## src/rtl/display_pkg.sv

```systemverilog
// rtl/display_pkg.sv - display code encoding shared by the display manager and the scan driver
package display_pkg;

  localparam logic [5:0] DISP_BLANK_CODE = 6'b100000;

  localparam logic [4:0] GLY_0    = 5'd0;
  localparam logic [4:0] GLY_1    = 5'd1;
  localparam logic [4:0] GLY_2    = 5'd2;
  localparam logic [4:0] GLY_3    = 5'd3;
  localparam logic [4:0] GLY_4    = 5'd4;
  localparam logic [4:0] GLY_5    = 5'd5;
  localparam logic [4:0] GLY_6    = 5'd6;
  localparam logic [4:0] GLY_7    = 5'd7;
  localparam logic [4:0] GLY_8    = 5'd8;
  localparam logic [4:0] GLY_9    = 5'd9;
  localparam logic [4:0] GLY_A    = 5'd10;
  localparam logic [4:0] GLY_J    = 5'd11;
  localparam logic [4:0] GLY_U    = 5'd12;
  localparam logic [4:0] GLY_P    = 5'd13;
  localparam logic [4:0] GLY_E    = 5'd14;
  localparam logic [4:0] GLY_DASH = 5'd15;

  // Active-low {g,f,e,d,c,b,a}
  localparam logic [6:0] SEG_OFF  = 7'h7F;
  localparam logic [6:0] SEG_0    = 7'h40;
  localparam logic [6:0] SEG_1    = 7'h79;
  localparam logic [6:0] SEG_2    = 7'h24;
  localparam logic [6:0] SEG_3    = 7'h30;
  localparam logic [6:0] SEG_4    = 7'h19;
  localparam logic [6:0] SEG_5    = 7'h12;
  localparam logic [6:0] SEG_6    = 7'h02;
  localparam logic [6:0] SEG_7    = 7'h78;
  localparam logic [6:0] SEG_8    = 7'h00;
  localparam logic [6:0] SEG_9    = 7'h10;
  localparam logic [6:0] SEG_A    = 7'h08;
  localparam logic [6:0] SEG_J    = 7'h61;
  localparam logic [6:0] SEG_U    = 7'h41;
  localparam logic [6:0] SEG_P    = 7'h0C;
  localparam logic [6:0] SEG_E    = 7'h06;
  localparam logic [6:0] SEG_DASH = 7'h3F;

  localparam logic [7:0] AN_OFF = 8'hFF;

  // Digit 0 (leftmost) drives an[7]
  function automatic logic [7:0] anode_mask(input logic [2:0] idx);
    return ~(8'h80 >> idx);
  endfunction

endpackage

```

## src/rtl/display_seg_decoder.sv

```systemverilog
// rtl/display_seg_decoder.sv - combinational 5-bit glyph to active-low 7-segment pattern
module display_seg_decoder
  import display_pkg::*;
(
  input  logic [4:0] i_glyph,
  output logic [6:0] o_seg
);

  always_comb begin
    o_seg = SEG_OFF;
    case (i_glyph)
      GLY_0:    o_seg = SEG_0;
      GLY_1:    o_seg = SEG_1;
      GLY_2:    o_seg = SEG_2;
      GLY_3:    o_seg = SEG_3;
      GLY_4:    o_seg = SEG_4;
      GLY_5:    o_seg = SEG_5;
      GLY_6:    o_seg = SEG_6;
      GLY_7:    o_seg = SEG_7;
      GLY_8:    o_seg = SEG_8;
      GLY_9:    o_seg = SEG_9;
      GLY_A:    o_seg = SEG_A;
      GLY_J:    o_seg = SEG_J;
      GLY_U:    o_seg = SEG_U;
      GLY_P:    o_seg = SEG_P;
      GLY_E:    o_seg = SEG_E;
      GLY_DASH: o_seg = SEG_DASH;
      default:  o_seg = SEG_OFF;
    endcase
  end

endmodule

```

## src/rtl/display_scan_driver.sv

```systemverilog
// rtl/display_scan_driver.sv - frame-latched 8-digit 7-segment multiplexer with inter-digit blanking
module display_scan_driver
  import display_pkg::*;
#(
  parameter int CLKS_PER_DIGIT = 50000,
  parameter int BLANK_CLKS     = 500
) (
  input  logic       clock,
  input  logic       reset,
  input  logic [5:0] d1,
  input  logic [5:0] d2,
  input  logic [5:0] d3,
  input  logic [5:0] d4,
  input  logic [5:0] d5,
  input  logic [5:0] d6,
  input  logic [5:0] d7,
  input  logic [5:0] d8,
  output logic [7:0] an,
  output logic [6:0] seg,
  output logic       dp,
  output logic       frame_tick
);

  localparam int PW = (CLKS_PER_DIGIT > 2) ? $clog2(CLKS_PER_DIGIT) : 1;
  localparam logic [PW-1:0] PH_LAST  = PW'(CLKS_PER_DIGIT - 1);
  localparam logic [PW-1:0] PH_BLANK = PW'(BLANK_CLKS);

  logic [PW-1:0] r_phase_cnt;
  logic [2:0]    r_idx;
  logic [5:0]    r_shadow [0:7];
  logic [5:0]    w_d      [0:7];
  logic [5:0]    w_code;
  logic [6:0]    w_seg;
  logic          w_snap;

  assign w_d[0] = d1;
  assign w_d[1] = d2;
  assign w_d[2] = d3;
  assign w_d[3] = d4;
  assign w_d[4] = d5;
  assign w_d[5] = d6;
  assign w_d[6] = d7;
  assign w_d[7] = d8;

  assign w_code = r_shadow[r_idx];
  assign w_snap = (r_phase_cnt == '0) && (r_idx == 3'd0);
  assign dp     = 1'b1;

  display_seg_decoder u_dec (
    .i_glyph (w_code[4:0]),
    .o_seg   (w_seg)
  );

  always_ff @(posedge clock or negedge reset) begin
    if (!reset) begin
      r_phase_cnt <= '0;
      r_idx       <= 3'd0;
      for (int i = 0; i < 8; i++) r_shadow[i] <= DISP_BLANK_CODE;
      an          <= AN_OFF;
      seg         <= SEG_OFF;
      frame_tick  <= 1'b0;
    end else begin
      if (r_phase_cnt == PH_LAST) begin
        r_phase_cnt <= '0;
        r_idx       <= r_idx + 3'd1;
      end else begin
        r_phase_cnt <= r_phase_cnt + 1'b1;
      end

      // The whole frame is captured at once so digits never mix two manager states
      frame_tick <= w_snap;
      if (w_snap) begin
        for (int i = 0; i < 8; i++) r_shadow[i] <= w_d[i];
      end

      // Slot 0 is always in its blank phase at the snapshot edge, so reading the old shadow is harmless
      if (r_phase_cnt < PH_BLANK || w_code[5]) begin
        an  <= AN_OFF;
        seg <= SEG_OFF;
      end else begin
        an  <= anode_mask(r_idx);
        seg <= w_seg;
      end
    end
  end

endmodule

```

## config.mk

```make
export PLATFORM = ihp-sg13g2
export DESIGN_NAME = display_scan_driver
export DESIGN_NICKNAME = d
export VERILOG_FILES = /design/src/rtl/display_pkg.sv /design/src/rtl/display_seg_decoder.sv /design/src/rtl/display_scan_driver.sv
export SDC_FILE = /design/constraint.sdc
export NUM_CORES = 1
export LEC_CHECK = 0
export ABC_AREA = 1
export BUFFER_PORTS_ARGS = -buffer_cell sg13g2_buf_2
export CAP_MARGIN = 20
export CORE_MARGIN = 22
export CORE_UTILIZATION = 58
export CTS_BUF_LIST = sg13g2_buf_4 sg13g2_buf_8
export DETAILED_ROUTE_END_ITERATION = 10
export GPL_TIMING_DRIVEN = 0
export PLACE_DENSITY = 0.88
export SLEW_MARGIN = 20
export SYNTH_ARGS = -nofsm -noshare
export SYNTH_HDL_FRONTEND = slang
export SYNTH_SLANG_ARGS = --single-unit
```

## constraint.sdc

```tcl
create_clock -name clock -period 4.5 [get_ports clock]
set_clock_uncertainty 0.15 [all_clocks]
set_input_delay 0.225 -clock clock [delete_from_list [all_inputs] [get_ports clock]]
set_output_delay 0.225 -clock clock [all_outputs]
set_load 0.01 [all_outputs]
```

==> results.ini, run 1 <==
[cts]
path_clk_slew_ps=40
ctsHoldBuffers=48
htreeDepth=4
numCtsBuffers=17
postCtsResizedCells=0
postCtsSetupRepairBufs=0
cts.sinks=83
root_buffer=buf_4
cts_tree=done
clock_path_buffers=2
clk_latency_ps=340

[detailed_routing]
drt_iter0_markers=334
vias=3301
dr.pass1.iters=4
postRouteAntennaNets=0
viasPerCell=6.31
wl_per_cell_um=30.1
drt_wl_total_um=15800
drcViolationCount=0

[sta]
setup_viol=0
hold_viol_final=0
maxSlewViolCount=0
grt_setup_unrepaired=no
period_share_pct=51.6
fin_hold_ws_ps=129
final.setup.tns_ps=0
max_freq_mhz=430
slew-limit-headroom_pct=87.3
period_needed_ps=2320
tightest_slew_ps=318
worst_slack_ps=2180
drv_fanout=1

[placed_design]
place_area_sq_um=7490
portBuffers=65
gp_congestion=0.525
place_hpwl_um=10100
pre_cts_ws_ps=2250
dp_cells=445

[floorplanning]
io_pins=67
n_tap_cell=0
rows=28
die-area_sq_um=23000
fp.dieW_um=152
core-area_sq_um=11400
die_height_um=152
initial_utilization_pct=59.0

[critical_path]
critPathMaxStageDelay_ps=210
crit_path_end_kind=flip-flop
reg2reg_depth=11
critPathTopFamily=buffers and inverters
crit_cells=11
critPathSlowestCell=dfrbpq_1
cp_num_buf_inv=7
crit_start=r_idx[0]$_DFFE_PN0P_
crit_path_cell_trace=nor2_1, buf_2, buf_1, inv_1, nor4_1, nand2_1, buf_2, buf_1, buf_2, buf_1, mux2_1
worstPathArrival_ps=2390
critPathMaxFanout=8
path_class=flip-flop to flip-flop
required_ps=4560
crit-reg2reg-launch=r_idx[0]$_DFFE_PN0P_
cp-start-kind=flip-flop

[synthesis]
synth_area_sq_um=6720
netlist_instances=354
synth_seq_area_share_pct=60.6
syn_nets=404
yosys_warnings=1
synthMuxAreaShare_pct=10.8
yosys.area_share.simple_pct=15.0
syn_area_per_cell_sq_um=19.0
synth_comb_area_leader=simple AND/OR/NAND/NOR gates
yosysUniqueCellTypes=27
synth_compound_area_share_pct=6.75
synthXorXnorAreaFrac_pct=1.51
ys_ff_latch=83

[pwr]
p_leak_nw=240
powerDensity_nw_per_um2=180
worst_ir_drop_vdd_mv=2.48
p_total_mw=1.57

[cells_and_area]
layout_common_cells=83 x dfrbpq_1, 70 x buf_2, 63 x inv_1
finalCoreUtilization_pct=76.8
multi_input_area_sq_um=2290
instances_no_fill=523
mostFrequentLayoutCell=dfrbpq_1
fillers=436
fin_area_sq_um=8740
regArea_sq_um=4070
syn2layout_area_growth_pct=30.2
antenna_cells=0
drive_gt1_share_pct=18.2
nets=562

[global_routing]
gr-total-overflow=0
grt_usage_pct=9.45
grt_pass1_vias=3236
grt_max_degree=17
grt_pass1_wl_um=23800
antenna_found_initial=0

[outcome]
violations=fanout limit
outcome=finished, violations left

[hold_path]
hold_depth=1
hold_path_class=flip-flop to flip-flop
min_from=r_phase_cnt[2]$_DFF_PN0_

[flow_run]
drv_cap=0

## synth_stat cells
library cell	n	share of area (%)
a21oi_1	12	1.6
or4_1	1	0.22
nand2b_1	1	0.14
nor2b_2	2	0.38
nand3b_1	1	0.19
buf_2	5	0.68
a21o_1	1	0.19
xor2_1	1	0.22
nor2_1	30	3.2
o21ai_1	17	2.3
nor3_2	3	0.73
inv_1	50	4.1
nor2b_1	8	1.1
nand3_1	15	2.0
nor4_1	4	0.65
buf_1	5	0.54
nor3_1	6	0.81
nand2_1	34	3.7
tiehi	1	0.11
a22oi_1	15	2.4
a221oi_1	1	0.22
dfrbpq_1	83	61
and2_1	3	0.41
nand2_2	3	0.49
xnor2_1	6	1.3
nand4_1	6	0.97
mux2_1	40	11
## layer usage
layer   vias to the layer above  wire length (um)  track usage [%]
Metal5                        -                78                0
Metal4                        7              1900             1.17
Metal3                      181              6100             12.7
Metal2                     1539              7680             25.7
Metal1                     1574                 -                -
## final cells by class
class	count	share of cell area, %
Timing Repair Buffer	139	17.9
Sequential cell	83	46.5
Multi-Input combinational cell	210	26.2
Clock inverter	13	0.810
Tie cell	1	0.0830
Clock buffer	17	4.48
Buffer	10	0.934
Inverter	50	3.11
## worst paths after layout
check | endpoint | slack [ps]
setup / recovery | r_shadow[4]$_DFFE_PN0P_ | 2180
min in group asynchronous | seg[4]$_DFF_PN1_ | 140
setup reg to reg | r_shadow[4]$_DFFE_PN0P_ | 2180
hold reg to reg | r_phase_cnt[2]$_DFF_PN0_ | 130
max in group asynchronous | an[2]$_DFF_PN1_ | 3450
hold / removal | r_phase_cnt[2]$_DFF_PN0_ | 130
## sequential cells by signal, indices dropped and copies added (netlist names)
name / flops
an: 8
seg: 7
r_shadow: 48
r_idx: 3
r_phase_cnt: 16
frame_tick: 1
## cell families (layout without fill, tap and decap cells)
| logic type | Yosys count | after routing |
|---|---|---|
| flops | 83 | 83 |
| buf+inv | 60 | 229 |
| mux | 40 | 40 |
| xor+xnor | 7 | 7 |
| simple gates | 117 | 117 |
| compound gates | 46 | 46 |
| other cells | 1 | 1 |
## power by group
group / internal [mW] / switching (mW)
clock network: 0.277 / 0.203
registers: 0.999 / 0.00924
logic: 0.0483 / 0.0322
total: 1.32 / 0.245
## worst reg2reg max path, stage by stage (launching register included)
cell and delay (ps):
dfrbpq_1 210, nor2_1 160, buf_2 140, buf_1 200
inv_1 150, nor4_1 190, nand2_1 130, buf_2 140
buf_1 200, buf_2 140, buf_1 200, mux2_1 200
Power figures use the tool's default switching activity.
==> inputs of run 2 (changes only) <==
--- a/config.mk
+++ b/config.mk
@@ -9,11 +9,11 @@
 export BUFFER_PORTS_ARGS = -buffer_cell sg13g2_buf_2
 export CAP_MARGIN = 20
 export CORE_MARGIN = 22
-export CORE_UTILIZATION = 58
+export CORE_UTILIZATION = 57
 export CTS_BUF_LIST = sg13g2_buf_4 sg13g2_buf_8
 export DETAILED_ROUTE_END_ITERATION = 10
 export GPL_TIMING_DRIVEN = 0
-export PLACE_DENSITY = 0.88
+export PLACE_DENSITY = 0.87
 export SLEW_MARGIN = 20
 export SYNTH_ARGS = -nofsm -noshare
 export SYNTH_HDL_FRONTEND = slang
==> constraint.sdc (replaced) <==
create_clock -name clock -period 2.2 [get_ports clock]
set_clock_uncertainty 0.15 [all_clocks]
set_input_delay 0.11 -clock clock [delete_from_list [all_inputs] [get_ports clock]]
set_output_delay 0.11 -clock clock [all_outputs]
set_load 0.01 [all_outputs]
==> run 2 against run 1 <==
Largest cell class unchanged; die area grew 1.2%; the flow still finishes with violations (fanout limit); maximum frequency grew 10%; count of clock-buffer cells in the layout is the same; clock power grew 100%.
==> results.ini, run 2 (synthesis gave the netlist of run 1 again) <==
[outcome]
outcome=finished, violations left
violations=fanout limit

[cells_and_area]
mostFrequentLayoutCell=dfrbpq_1
nets=562  ; unchanged
fillers=437  ; +0.23%
drive_gt1_share_pct=18.9  ; +0.76 points
regMostFlops=r_shadow
instances_no_fill=523  ; unchanged
largest_registers=r_shadow: 48 flops, r_phase_cnt: 16 flops, an: 8 flops
syn2layout_area_growth_pct=30.3
largest_reg_flops=48  ; unchanged
layout_common_cells=83 x dfrbpq_1, 73 x buf_2, 63 x inv_1
antenna_cells=0  ; unchanged

[critical_path]
critPathMaxFanout=8  ; unchanged
critPathMaxStageDelay_ps=230  ; +20 ps
path_common_cell=buf_2
cp-start-kind=flip-flop
crit_path_cell_trace=nor2_2, buf_2, buf_2, inv_1, nor4_1, nand2_1, buf_2, buf_2, buf_2, buf_1, mux2_1
crit_path_end_kind=flip-flop
worstPathArrival_ps=2180  ; -210 ps
path_class=flip-flop to flip-flop
critPathSlowestCell=dfrbpq_1
reg2reg_depth=11  ; unchanged
required_ps=2270  ; -2290 ps

[sta]
final.setup.tns_ps=0  ; unchanged
tightest_slew_ps=284  ; -34.1 ps
worst_slack_ps=90.1  ; -2090 ps
drv_fanout=1  ; unchanged
maxSlewViolCount=0  ; unchanged
max_freq_mhz=474  ; +10%
period_needed_ps=2110  ; -213 ps
grt_setup_unrepaired=no
slew-limit-headroom_pct=88.7  ; +1.4 points
hold_viol_final=0  ; unchanged
period_share_pct=95.9  ; +44 points
setup_viol=0  ; unchanged

[detailed_routing]
drt_iter0_markers=298  ; -11%
drcViolationCount=0  ; unchanged
viasPerCell=6.22  ; -1.5%
metal3WireLength_um=5830  ; -4.3%
drt_wl_total_um=14900  ; -5.6%
wl_per_cell_um=28.4  ; -5.6%
postRouteAntennaNets=0  ; unchanged
wl_metal2_um=7600  ; -0.99%
vias=3253  ; -1.5%
dr.pass1.iters=5  ; +1
wl_metal4_um=1440  ; -24%

[floorplanning]
io_pins=67  ; unchanged
n_tap_cell=0  ; unchanged
core-area_sq_um=11400  ; +0.45%
die_height_um=153  ; +0.62%
rows=28  ; unchanged
fp.dieW_um=153  ; +0.62%
die-area_sq_um=23300  ; +1.2%
initial_utilization_pct=58.7  ; -0.26 points

[placed_design]
place_hpwl_um=9790  ; -3.4%
pre_cts_ws_ps=-47.7  ; -2300 ps
gp_congestion=0.528  ; +0.71%
dp_cells=444  ; -0.22%
portBuffers=65  ; unchanged

[hold_path]
hold_depth=1  ; unchanged
hold_path_class=flip-flop to flip-flop

[global_routing]
grt_max_degree=17  ; unchanged
grt_pass1_wl_um=22900  ; -3.8%
grt_pass1_vias=3169  ; -2.1%
antenna_found_initial=0  ; unchanged
grt_usage_pct=8.91  ; -0.54 points
gr-total-overflow=0  ; unchanged

[cts]
cts_tree=done
cts.sinks=83  ; unchanged
numCtsBuffers=17  ; unchanged
clk_latency_ps=340  ; about the same
path_clk_slew_ps=40  ; about the same
htreeDepth=4  ; unchanged
clock_path_buffers=2  ; unchanged
root_buffer=buf_4

[pwr]
p_leak_nw=242  ; +0.93%
powerDensity_nw_per_um2=365  ; +100%
worst_ir_drop_vdd_mv=7.63  ; +210%
p_total_mw=3.20  ; +100%

[flow_run]
drv_cap=0  ; unchanged

## run 2: cell types whose count changed in the layout (fill, tap and decap cells not counted)
cell,previous run,this run
buf_1,31,28
nor2_2,0,1
nor2_1,30,29
buf_2,70,73
## run 2: path summary, 6_finish.rpt
path,startpoint,end,slack [ps]
worst min register to register,r_phase_cnt[12]$_DFF_PN0_,r_phase_cnt[12]$_DFF_PN0_,130
min in group asynchronous,reset,r_idx[1]$_DFFE_PN0P_,140
worst max-delay path,r_idx[0]$_DFFE_PN0P_,r_shadow[19]$_DFFE_PN0P_,90
worst min-delay path,r_phase_cnt[12]$_DFF_PN0_,r_phase_cnt[12]$_DFF_PN0_,130
max in group asynchronous,reset,r_shadow[17]$_DFFE_PN1P_,1370
worst max register to register,r_idx[0]$_DFFE_PN0P_,r_shadow[19]$_DFFE_PN0P_,90
## run 2: timing repair
item                                    4_1_cts  5_1_grt
endpoints found under the setup margin        9       18
hold endpoints to repair                     48        0
cloned                                        0        0
hold buffers                                 48        0
resized for setup                             1        3
setup buffers                                 0        1
## run 2: critical path, delay by kind of cell, from the launching register on
kind                   cells  cell delay (ps)
buffers and inverters      7              950
AND/OR/NAND/NOR            3              490
multiplexers               1              170
flip-flops                 1              230
## run 2: metrics by stage
step                      cell area [sq um]  utilization, %  hold slack, ps
final                                  8750            76.5             133
after detailed placement               7490            65.5             105
after global routing                   8750            76.5             108
after floorplan                        6720               -            41.5
after global placement                 7300            63.9             101
after CTS                              8730            76.4             113
## run 2: report_power, final
part / internal, mW / switching (mW)
Clock: 0.566 / 0.405
Combinational: 0.0985 / 0.0628
Sequential: 2.04 / 0.0187
Total: 2.71 / 0.487
## run 2: routing by layer
layer	part of all wire (%)	global-route usage [%]	up-vias
Metal2	51	23.9	1481
Metal4	9.7	0.943	0
Metal1	-	-	1574
Metal5	0	0	-
Metal3	39	12.4	198
## run 2: final cells by class
class | count | area, sq um | area share [%]
Multi-Input combinational cell | 210 | 2290 | 26.2
Buffer | 10 | 81.6 | 0.933
Clock buffer | 17 | 392 | 4.48
Sequential cell | 83 | 4070 | 46.5
Tie cell | 1 | 7.26 | 0.0830
Inverter | 50 | 272 | 3.11
Timing Repair Buffer | 139 | 1570 | 17.9
Clock inverter | 13 | 70.8 | 0.809
